`src/rtl/seg7_to_bcd_capture_if.sv`:
```
// Bundle of the sampled display bus and the decoded per-digit results.
// The master drives the seven-segment pins; the decoder sits on the slave side.
interface seg7_to_bcd_capture_if #(
  parameter int NUM_DIGITS = 4
);
  logic [6:0]              seg_in;
  logic [NUM_DIGITS-1:0]   dig_sel;
  logic [4*NUM_DIGITS-1:0] bcd_out;
  logic [NUM_DIGITS-1:0]   digit_valid;
  logic [NUM_DIGITS-1:0]   err_flag;
  logic                    err_pulse;
  logic                    frame_valid;

  // No handshake: the pins are level-sampled every cycle; err_pulse and
  // frame_valid are single-cycle strobes, the remaining outputs are levels.
  modport master (
    output seg_in, dig_sel,
    input  bcd_out, digit_valid, err_flag, err_pulse, frame_valid
  );

  modport slave (
    input  seg_in, dig_sel,
    output bcd_out, digit_valid, err_flag, err_pulse, frame_valid
  );
endinterface

```
`src/rtl/seg7_to_bcd_capture.sv`:
```
// Samples a multiplexed seven-segment bus, waits for a stable pattern on a
// single selected digit, decodes it to BCD and tracks per-digit and frame status.
module seg7_to_bcd_capture #(
  parameter int NUM_DIGITS    = 4,
  parameter int STABLE_CYCLES = 4
) (
  input logic clk,
  input logic rst,
  seg7_to_bcd_capture_if.slave bus
);
  localparam logic [7:0] STABLE = 8'(STABLE_CYCLES);

  logic [6:0]              samp_seg_q, samp_seg_d;
  logic [NUM_DIGITS-1:0]   samp_sel_q, samp_sel_d;
  logic [7:0]              cnt_q, cnt_d;
  logic                    done_q, done_d;
  logic [NUM_DIGITS-1:0]   seen_q, seen_d;
  logic [4*NUM_DIGITS-1:0] bcd_q, bcd_d;
  logic [NUM_DIGITS-1:0]   dv_q, dv_d;
  logic [NUM_DIGITS-1:0]   err_q, err_d;
  logic                    err_pulse_q, err_pulse_d;
  logic                    frame_q, frame_d;

  logic                    same;
  logic                    one_hot;
  logic                    capture;
  logic [4:0]              dec;
  logic [NUM_DIGITS-1:0]   seen_tmp;

  // Returns {valid, nibble}; an all-dark digit is a legal blank (F).
  function automatic logic [4:0] decode(input logic [6:0] seg);
    case (seg)
      7'h7E:   decode = 5'h10;
      7'h30:   decode = 5'h11;
      7'h6D:   decode = 5'h12;
      7'h79:   decode = 5'h13;
      7'h33:   decode = 5'h14;
      7'h5B:   decode = 5'h15;
      7'h5F:   decode = 5'h16;
      7'h70:   decode = 5'h17;
      7'h7F:   decode = 5'h18;
      7'h7B:   decode = 5'h19;
      7'h00:   decode = 5'h1F;
      default: decode = 5'h00;
    endcase
  endfunction

  always_comb begin
    samp_seg_d  = bus.seg_in;
    samp_sel_d  = bus.dig_sel;
    // A zero count marks the first sample after reset, which opens a window.
    same        = (cnt_q != 8'd0) && (bus.seg_in == samp_seg_q) &&
                  (bus.dig_sel == samp_sel_q);
    one_hot     = (samp_sel_q != '0) && ((samp_sel_q & (samp_sel_q - 1'b1)) == '0);
    capture     = same && (cnt_q >= STABLE - 8'd1) && !done_q && one_hot;
    dec         = decode(samp_seg_q);
    cnt_d       = same ? ((cnt_q < STABLE) ? cnt_q + 8'd1 : cnt_q) : 8'd1;
    done_d      = same ? done_q : 1'b0;
    seen_d      = seen_q;
    seen_tmp    = seen_q | samp_sel_q;
    bcd_d       = bcd_q;
    dv_d        = dv_q;
    err_d       = err_q;
    err_pulse_d = 1'b0;
    frame_d     = 1'b0;

    if (capture) begin
      done_d = 1'b1;
      if (dec[4]) begin
        for (int i = 0; i < NUM_DIGITS; i++) begin
          if (samp_sel_q[i]) bcd_d[4*i +: 4] = dec[3:0];
        end
        dv_d  = dv_q | samp_sel_q;
        err_d = err_q & ~samp_sel_q;
        // The completing capture is not carried into the next frame.
        if (&seen_tmp) begin
          frame_d = 1'b1;
          seen_d  = '0;
        end else begin
          seen_d  = seen_tmp;
        end
      end else begin
        err_d       = err_q | samp_sel_q;
        err_pulse_d = 1'b1;
      end
    end
  end

  always_ff @(posedge clk) begin
    if (rst) begin
      samp_seg_q  <= '0;
      samp_sel_q  <= '0;
      cnt_q       <= '0;
      done_q      <= 1'b0;
      seen_q      <= '0;
      bcd_q       <= '0;
      dv_q        <= '0;
      err_q       <= '0;
      err_pulse_q <= 1'b0;
      frame_q     <= 1'b0;
    end else begin
      samp_seg_q  <= samp_seg_d;
      samp_sel_q  <= samp_sel_d;
      cnt_q       <= cnt_d;
      done_q      <= done_d;
      seen_q      <= seen_d;
      bcd_q       <= bcd_d;
      dv_q        <= dv_d;
      err_q       <= err_d;
      err_pulse_q <= err_pulse_d;
      frame_q     <= frame_d;
    end
  end

  assign bus.bcd_out     = bcd_q;
  assign bus.digit_valid = dv_q;
  assign bus.err_flag    = err_q;
  assign bus.err_pulse   = err_pulse_q;
  assign bus.frame_valid = frame_q;
endmodule

```
`src/flat_wrapper.sv`:
```
// flat-port wrapper written by rule: the top's interface ports become plain ports
module seg7_to_bcd_capture_flat 
#(
  parameter int NUM_DIGITS    = 4,
  parameter int STABLE_CYCLES = 4
)
  (clk, rst, bus_seg_in, bus_dig_sel, bus_bcd_out, bus_digit_valid, bus_err_flag, bus_err_pulse, bus_frame_valid);
  seg7_to_bcd_capture_if #(.NUM_DIGITS(NUM_DIGITS)) bus_i ();
  input logic clk;
  input logic rst;
  input wire logic [$bits(bus_i.seg_in)-1:0] bus_seg_in;
  input wire logic [$bits(bus_i.dig_sel)-1:0] bus_dig_sel;
  output wire logic [$bits(bus_i.bcd_out)-1:0] bus_bcd_out;
  output wire logic [$bits(bus_i.digit_valid)-1:0] bus_digit_valid;
  output wire logic [$bits(bus_i.err_flag)-1:0] bus_err_flag;
  output wire logic [$bits(bus_i.err_pulse)-1:0] bus_err_pulse;
  output wire logic [$bits(bus_i.frame_valid)-1:0] bus_frame_valid;
  assign bus_i.seg_in = bus_seg_in;
  assign bus_i.dig_sel = bus_dig_sel;
  assign bus_bcd_out = bus_i.bcd_out;
  assign bus_digit_valid = bus_i.digit_valid;
  assign bus_err_flag = bus_i.err_flag;
  assign bus_err_pulse = bus_i.err_pulse;
  assign bus_frame_valid = bus_i.frame_valid;
  seg7_to_bcd_capture #(.NUM_DIGITS(NUM_DIGITS), .STABLE_CYCLES(STABLE_CYCLES)) u_core (.clk(clk), .rst(rst), .bus(bus_i));
endmodule
```
`config.mk`:
```
export PLATFORM = ihp-sg13g2
export DESIGN_NAME = seg7_to_bcd_capture_flat
export DESIGN_NICKNAME = d
export VERILOG_FILES = /design/src/rtl/seg7_to_bcd_capture_if.sv /design/src/rtl/seg7_to_bcd_capture.sv /design/src/flat_wrapper.sv
export SDC_FILE = /design/constraint.sdc
export NUM_CORES = 1
export LEC_CHECK = 0
export ABC_AREA = 1
export BUFFER_PORTS_ARGS = -buffer_cell sg13g2_buf_2
export CORE_ASPECT_RATIO = 1.1
export CORE_MARGIN = 18
export CORE_UTILIZATION = 52
export DETAILED_ROUTE_END_ITERATION = 10
export HOLD_SLACK_MARGIN = 0.12
export PLACE_DENSITY = 0.79
export SLEW_MARGIN = 5
export SYNTH_ARGS = -nofsm -noshare
export SYNTH_HDL_FRONTEND = slang
export SYNTH_SLANG_ARGS = --single-unit
export TNS_END_PERCENT = 5
```
`constraint.sdc`:
```
create_clock -name clk -period 2.7 [get_ports clk]
set_input_delay 0.405 -clock clk [delete_from_list [all_inputs] [get_ports clk]]
set_output_delay 0.405 -clock clk [all_outputs]
set_load 0.05 [all_outputs]
```
==> flow_summary.toml, run 1 <==
[synthesis]
ys_types = 24
yosysTopAreaCell = "dfrbpq_1"
synth_top_area_share_pct = 51.00
postSynthCellCount = 336
syn-cell-area_um2 = 4803
ys_ff_latch = 50
synth-seq-area-share_pct = 51.00
avgSynthCellArea_um2 = 14.29
synthTopCellsByArea = "dfrbpq_1 51%, nand2_1 10%, nor2_1 8.9%"
yosys_warnings = 1

[critical_path]
cp_data_required_time_ps = 2820
endpoint_kind = "register"
max_stage_delay_ps = 250
critPathSlowestCell = "dfrbpq_1"
cpMostUsedCell = "nand2_1"
start_kind = "register"
worstPathCellList = "nand2_1 > nor3_1 > nand2_1 > nand2_1 > nor2_1 > nand2_2 > buf_1 > buf_1 > nand3_1 > nand2_1 > nor2_2"
cp_max_fo = 8
critical_path_class = "reg2reg"
crit_arrival_ps = 1640

[sta]
whs_ps = 280.7
worst_slew_pin_slew_ps = 228.0
hold_violations = 0
setup_ws_ps = 1186
fmax_ghz = 0.6606
finalSetupViolCount = 0
rsz0062_at_grt = "false"
max-slew-margin-rel_pct = 90.91
fin_setup_tns_ps = 0
skew_ps = 6.592
drv_fanout = 0
min_period_over_period_pct = 56.07
drv_slew = 0
period_minus_slack_ps = 1514

[min_path]
hold_path.class = "reg2reg"

[place]
portBuffers = 38
place_ws_ps = 1102
gp_congestion = 0.4566
post-dp-hpwl_um = 6544

[global_route]
grt.total_usage_pct = 6.820
antenna_found_initial = 0
overflow = 0
grt_max_degree = 9
grt_pass1_vias = 2307
grt_pass1_wl_um = 13260

[power]
powerDensity_nw_per_um2 = 244.7
power_leakage_nw = 223.3
ir_drop_mv = 5.621

[cells_and_area]
final_util_pct = 63.22
final_cell_mix = "68 x nand2_1, 59 x nor2_1, 50 x dfrbpq_1, 50 x tiehi, 38 x buf_2"
drive_above_1_share_pct = 18.45
antenna_cells = 0
layout.area.seq_um2 = 2449
nets = 448
multiInputGateArea_um2 = 2054
fillers = 506
syn_to_final_growth_pct = 17.98
final_common_cell = "nand2_1"

[drt]
metal4WireLength_um = 231
wl_metal3_um = 3309
drcViolationCount = 0
wl_metal2_um = 4471
ant_nets = 0
vias_per_cell = 5.109
wire_per_inst_um = 18.25
dr.first_iter.drc_count = 71
drt_pass1_iterations = 4
wl_um = 8011
num_vias = 2243

[clock_tree]
post-cts-setup-buffer-count = 0
ctsResizeCount = 0
max-clock-path-buffers = 2
htreeDepth = 3
cts-root-buf = "buf_4"
cts.clk_slew.worst_paths_ps = 50
clock-sinks = 50
numCtsBuffers = 9
hold_buffers = 0
clk_latency_ps = 230
cts_tree = "done"

[run]
cap_violations = 0

[floorplan]
chipWidth_um = 127.6
rows = 26
die_h_um = 136.8
taps = 0
die-area_um2 = 17460
core-area_um2 = 8963
ios = 39
initial_core_util_pct = 53.58

[run_status]
outcome = "finished, final reports clean"
per-stage QoR:
step	power [mW]	area (µm²)	instances
after floorplan	1.085	5158	385
after global placement	1.105	5503	424
after detailed placement	1.108	5503	424
after CTS	1.396	5666	439
after global routing	1.435	5666	439
final	1.387	5666	439
cells in the mapped netlist (all sizes together):
master / count
nand2: 76
nor2: 72
dfrbpq: 50
inv: 41
nand3: 25
a21oi: 18
nor2b: 13
nor3: 10
nand2b: 7
buf: 5
xnor2: 5
o21ai: 3
xor2: 3
a22oi: 2
and2: 2
nand3b: 2
nor4: 1
tiehi: 1
worst paths after layout:
kind | end | start | cells after the start | slack (ps)
max | u_core.bus.bcd_out[11] | u_core.samp_seg_q[4] | 11 | 1190
min reg2reg | u_core.cnt_q[4] | u_core.cnt_q[4] | 1 | 280
max reg2reg | u_core.bus.bcd_out[11] | u_core.samp_seg_q[4] | 11 | 1190
min | u_core.cnt_q[4] | u_core.cnt_q[4] | 1 | 280
worst max-delay path, delay by kind of cell (launching register included):
family | cells | cell delay (ps)
flip-flops | 1 | 250
buffers and inverters | 2 | 360
AND/OR/NAND/NOR | 9 | 790
per-layer routing:
| metal | GRT usage [%] | up-vias | share of wire (%) |
|---|---|---|---|
| Metal5 | 0 | - | 0 |
| Metal4 | 0 | 0 | 2.9 |
| Metal3 | 10.05 | 44 | 41 |
| Metal2 | 18.31 | 961 | 56 |
| Metal1 | - | 1238 | - |
report_power, final:
group          internal [mW]  switching [mW]  total (mW)
registers               1.01         0.00740        1.01
logic                 0.0285          0.0539      0.0824
clock network          0.130           0.161       0.291
sequential cells by signal, summed over array words and instances (netlist names):
| register | flops |
|---|---|
| u_core.bus.bcd_out | 16 |
| u_core.bus.digit_valid | 4 |
| u_core.bus.err_flag | 4 |
| u_core.bus.err_pulse | 1 |
| u_core.bus.frame_valid | 1 |
| u_core.cnt_q | 8 |
| u_core.done_q | 1 |
| u_core.samp_seg_q | 7 |
| u_core.samp_sel_q | 4 |
| u_core.seen_q | 4 |
kinds of logic (layout without fill, tap and decap cells):
kind of cell,after synthesis,after routing,share of synthesized area [%]
XOR/XNOR,8,8,2.418
AND/OR/NAND/NOR,208,208,35.93
flip-flops,50,50,51.00
AO/OA/AOI/OAI,23,23,4.419
other,1,50,0.1511
buffers and inverters,46,100,6.082
final cells by class:
| class | instances | area share, % |
|---|---|---|
| tie | 50 | 6.404 |
| clock buffer | 9 | 2.305 |
| clock inverter | 6 | 0.5764 |
| inverter | 41 | 4.387 |
| sequential | 50 | 43.23 |
| timing repair buffer | 44 | 6.852 |
| multi-input combinational | 239 | 36.25 |
Power figures use the tool's default switching activity.
==> run 2, diff against run 1 <==
clock period = 1.5 ns   (was 2.7 ns; I/O delays follow)
==> flow_summary.toml, run 2 (synthesized netlist as in run 1, its figures left out) <==
[run_status]
outcome = "finished, final reports clean"

[critical_path]
cp_max_fo = 6
critPathSlowestCell = "dfrbpq_1"
cp_data_required_time_ps = 1620
cpMostUsedCell = "nand2_1"
crit_arrival_ps = 1520
max_stage_delay_ps = 250
start_kind = "register"
critical_path_class = "reg2reg"
worstPathCellList = "inv_2 > nand2_1 > nand2_2 > nor2_1 > nand2_1 > nor2_2 > nand2_2 > nor3_2 > buf_2 > nand3_1 > nand2_1 > nor2_2"
endpoint_kind = "register"

[sta]
finalSetupViolCount = 0
drv_slew = 0
drv_fanout = 0
worst_slew_pin_slew_ps = 238.4
hold_violations = 0
max-slew-margin-rel_pct = 90.49
min_period_over_period_pct = 92.78
rsz0062_at_grt = "true"
skew_ps = 5.403
fmax_ghz = 0.7186
period_minus_slack_ps = 1392
fin_setup_tns_ps = 0
whs_ps = 146.5

[floorplan]
rows = 26
core-area_um2 = 8963
taps = 0
initial_core_util_pct = 53.58
ios = 39
chipWidth_um = 127.6
die_h_um = 136.8
die-area_um2 = 17460

[place]
portBuffers = 38
post-dp-hpwl_um = 6708
place_inst = 425
gp_congestion = 0.4665

[cells_and_area]
antenna_cells = 0
fillers = 505
largest_register_ff_count = 16
final_cell_mix = "68 x nand2_1, 58 x nor2_1, 50 x tiehi"
final_util_pct = 64.33
fin_cells = 449
nets = 458
drive_above_1_share_pct = 19.82
final_common_cell = "nand2_1"
syn_to_final_growth_pct = 20.06

[power]
power.total_mw = 2.507
ir_drop_mv = 8.655
powerDensity_nw_per_um2 = 434.8
power_leakage_nw = 216.9

[clock_tree]
clk_latency_ps = 230
cts_tree = "done"
htreeDepth = 3
clock-sinks = 50
cts-root-buf = "buf_4"
hold_buffers = 0
cts.clk_slew.worst_paths_ps = 50
max-clock-path-buffers = 2
numCtsBuffers = 9

[global_route]
grt_pass1_wl_um = 13560
grt_pass1_vias = 2256
overflow = 0
antenna_found_initial = 0
grt.total_usage_pct = 7.048
grt_max_degree = 9

[drt]
ant_nets = 0
wire_per_inst_um = 18.59
drcViolationCount = 0
drt_pass1_iterations = 4
wl_um = 8347
dr.first_iter.drc_count = 120
num_vias = 2268
vias_per_cell = 5.051

[min_path]
hold_path.class = "in2reg"

[run]
cap_violations = 0
-- run 2: cell count changes in the layout (fill, tap and decap cells not counted), sizes merged --
cell / before / now
buf: 53 / 63
-- run 2: final timing paths --
path                                           start                    end  slack, ps  cells after the start
worst max register to register  u_core.samp_sel_q[0]  u_core.bus.bcd_out[9]        110                     12
worst min-delay path                  bus_dig_sel[2]   u_core.samp_sel_q[2]        150                      2
worst min register to register       u_core.cnt_q[6]        u_core.cnt_q[6]        280                      1
worst max-delay path            u_core.samp_sel_q[0]  u_core.bus.bcd_out[9]        110                     12
-- run 2: power by group --
part	switching, mW	internal [mW]
Combinational	0.0999	0.0536
Sequential	0.0134	1.81
Clock	0.296	0.233
Total	0.409	2.10
-- run 2: what timing repair did --
item,CTS,global route
setup buffers,0,9
gates resized for setup,0,4
setup endpoints to repair,0,21
-- run 2: critical path: cells and delay by family, from the launching register on --
| kind | cells | cell delay, ps |
|---|---|---|
| and+or+nand+nor | 10 | 810 |
| buffers and inverters | 2 | 210 |
| DFF | 1 | 250 |
-- run 2: cell type report --
| cell class | instances | area [µm²] | share of cell area [%] |
|---|---|---|---|
| Tie cell | 50 | 362.9 | 6.293 |
| Multi-Input combinational cell | 239 | 2065 | 35.81 |
| Inverter | 41 | 248.6 | 4.311 |
| Sequential cell | 50 | 2453 | 42.54 |
| Clock inverter | 6 | 32.66 | 0.5664 |
| Timing Repair Buffer | 54 | 473.6 | 8.213 |
| Clock buffer | 9 | 130.6 | 2.266 |
-- run 2: stage by stage --
stage	setup slack, ps	cell area, µm²
3_3_place_gp	118.5	5510
3_5_place_dp	78.82	5510
5_1_grt	-5.439	5766
4_1_cts	68.06	5674
2_1_floorplan	352.4	5158
6_report	108.3	5766
-- run 2: metal layers --
metal	GRT usage (%)	wire, µm	vias up
Metal5	0	0	-
Metal4	0.1400	272	0
Metal3	10.28	3341	53
Metal2	18.92	4733	954
Metal1	-	-	1261
==> run 3, diff against run 2 <==
ABC_AREA = unset   (was 1)
CORE_ASPECT_RATIO = unset   (was 1.1)
GPL_TIMING_DRIVEN = 0   (was unset)
==> flow_summary.toml, run 3 <==
[critical_path]
critPathSlowestCell = "dfrbpq_2"
cp_max_fo = 8
cp_num_buf_inv = 6
critical_path_depth = 12
r2r-start = "u_core.samp_seg_q[5]"
start_kind = "register"
startpoint = "u_core.samp_seg_q[5]"
rr_worst_depth = 12
r2r_end = "u_core.bus.bcd_out[7]"
worstPathCellList = "buf_8 > buf_16 > buf_2 > nor3_2 > o21ai_1 > o21ai_1 > a221oi_1 > buf_2 > buf_8 > buf_4 > nand2b_1 > mux2_1"
crit_arrival_ps = 1660
endpoint_kind = "register"
max_stage_delay_ps = 200
critical_path_class = "reg2reg"
critPathTopFamily = "buffers and inverters"
r2r_slack_ps = -40
cp_data_required_time_ps = 1620

[cells_and_area]
nets = 391
drive_above_1_share_pct = 22.77
design_area_um2 = 5870
final_common_cell = "tiehi"
syn_to_final_growth_pct = 26.81
antenna_cells = 0
final_cell_mix = "50 x tiehi, 46 x dfrbpq_1, 42 x buf_2"
fin_cells = 382
largest_register_ff_count = 16
final_util_pct = 68.77

[drt]
ant_nets = 0
wl_metal2_um = 4304
highest_layer = "Metal4"
drt_pass1_iterations = 4
vias_per_cell = 5.301
wl_um = 8083
wl_metal3_um = 3412
metal4WireLength_um = 366
num_vias = 2025
drcViolationCount = 0
dr.first_iter.drc_count = 128
wire_per_inst_um = 21.16

[clock_tree]
cts.clk_slew.worst_paths_ps = 50
max-clock-path-buffers = 2
clock-sinks = 50
clk_latency_ps = 230
cts_tree = "done"
numCtsBuffers = 9
cts-root-buf = "buf_4"
htreeDepth = 3

[sta]
fmax_ghz = 0.6479
period_minus_slack_ps = 1543
skew_ps = 6.374
min_period_over_period_pct = 102.9
setup_ws_ps = -43.44
hold_violations = 0
drv_slew = 0
max-slew-margin-rel_pct = 82.78
whs_ps = 147.7
finalSetupViolCount = 12
worst_slew_pin_slew_ps = 431.9
drv_fanout = 0
rsz0062_at_grt = "true"

[global_route]
grt_max_degree = 9
grt.total_usage_pct = 6.760
overflow = 0
grt_pass1_vias = 2138
grt_pass1_wl_um = 13070
antenna_found_initial = 0

[floorplan]
ios = 39
die-area_um2 = 16990
rows = 24
core-area_um2 = 8535
taps = 0
chipWidth_um = 130.3
die_h_um = 130.3
initial_core_util_pct = 54.23

[synthesis]
yosys.area_share.simple_pct = 22.66
ys_types = 31
synth-seq-area-share_pct = 52.92
synthXorXnorAreaFrac_pct = 4.704
yosysTopAreaCell = "dfrbpq_1"
yosys_warnings = 1
avgSynthCellArea_um2 = 18.51
synthMuxAreaShare_pct = 5.175
synthTopCellsByArea = "dfrbpq_1 53%, nor2b_1 5.7%, xnor2_1 4.4%"
synthTopCellsByCount = "50 x dfrbpq_1, 29 x nor2b_1, 14 x a21oi_1, 14 x xnor2_1, 13 x inv_1"
yosysMostFrequentCell = "dfrbpq_1"
synth_top_area_share_pct = 52.92
synth_comb_area_leader = "simple AND/OR/NAND/NOR gates"
synth_compound_area_share_pct = 7.839
postSynthCellCount = 250
synth_top_flop_cell = "dfrbpq_1"
ys_ff_latch = 50
syn-cell-area_um2 = 4629

[min_path]
hp-start = "bus_seg_in[5]"
hold_path.class = "in2reg"
hold_depth = 2
hold_end = "u_core.samp_seg_q[5]"

[power]
power.total_mw = 2.533
powerDensity_nw_per_um2 = 431.5
power_leakage_nw = 200.8
ir_drop_mv = 4.226

[place]
post-dp-hpwl_um = 6047
gp_congestion = 0.4820
post_dp_cell_area_um2 = 5416
place_inst = 349
portBuffers = 38

[run_status]
outcome = "finished with violations"
failed_checks = "setup timing"

[run]
cap_violations = 0
run 3: cell types whose count changed in the layout (fill, tap and decap cells not counted), sizes merged, moves of 5 or more:
| cell | previous run | this run |
|---|---|---|
| o21ai | 3 | 10 |
| nand3 | 25 | 6 |
| nand2b | 7 | 13 |
| and2 | 2 | 11 |
| mux2 | 0 | 13 |
| inv | 47 | 19 |
| nand2 | 76 | 12 |
| nor2 | 72 | 12 |
| xnor2 | 5 | 14 |
| nand4 | 0 | 5 |
| a221oi | 0 | 5 |
| nor2b | 13 | 31 |
| buf | 63 | 90 |
run 3: layout make-up:
| type | instances | area (µm²) |
|---|---|---|
| Multi-Input combinational cell | 172 | 1880 |
| Inverter | 13 | 70.76 |
| Timing Repair Buffer | 69 | 725.8 |
| Buffer | 13 | 210.5 |
| Fill cell | 420 | 2665 |
| Clock inverter | 6 | 32.66 |
| Tie cell | 50 | 362.9 |
| Sequential cell | 50 | 2457 |
| Clock buffer | 9 | 130.6 |
run 3: per-stage QoR:
step	setup TNS (ps)	setup WS, ps
after floorplan	0	163.3
after global placement	-238.3	-69.32
after detailed placement	-5678	-345.8
after CTS	-12.45	-8.565
after global routing	-1799	-115.5
final	-265.7	-43.44
run 3: worst max path at each step:
stage / to
final: u_core.bus.bcd_out[7]
after global routing: u_core.bus.bcd_out[5]
after CTS: u_core.bus.bcd_out[5]
after detailed placement: u_core.bus.bcd_out[7]
after global placement: u_core.bus.bcd_out[4]
after floorplan: u_core.bus.bcd_out[5]
run 3: metal layers:
metal / vias up / GRT usage, %
Metal5: - / 0
Metal3: 51 / 10.25
Metal2: 880 / 17.38
Metal4: 0 / 0.3850
Metal1: 1094 / -
run 3: cell families after synthesis:
family,after synthesis
XOR/XNOR,15
flip-flops,50
AO/OA/AOI/OAI,35
multiplexers,13
other,1
buffers and inverters,27
AND/OR/NAND/NOR,109
run 3: worst register-to-register path, delay by kind of cell (launching register included):
family	cells	stage delay, ps
buffers and inverters	6	560
AND/OR/NAND/NOR	2	170
flip-flops	1	200
multiplexers	1	170
AO/OA/AOI/OAI	3	330
run 3: power by group:
part	total (mW)	switching [mW]	internal (mW)
logic	0.181	0.0867	0.0947
clock network	0.529	0.296	0.233
registers	1.82	0.0102	1.81
run 3: timing repair:
item | CTS | global route
pin swaps | 7 | 8
resized for setup | 22 | 8
setup endpoints to repair | 36 | 33
setup buffers | 14 | 4
hold buffers | 0 | 1
endpoints found under the hold margin | 0 | 1
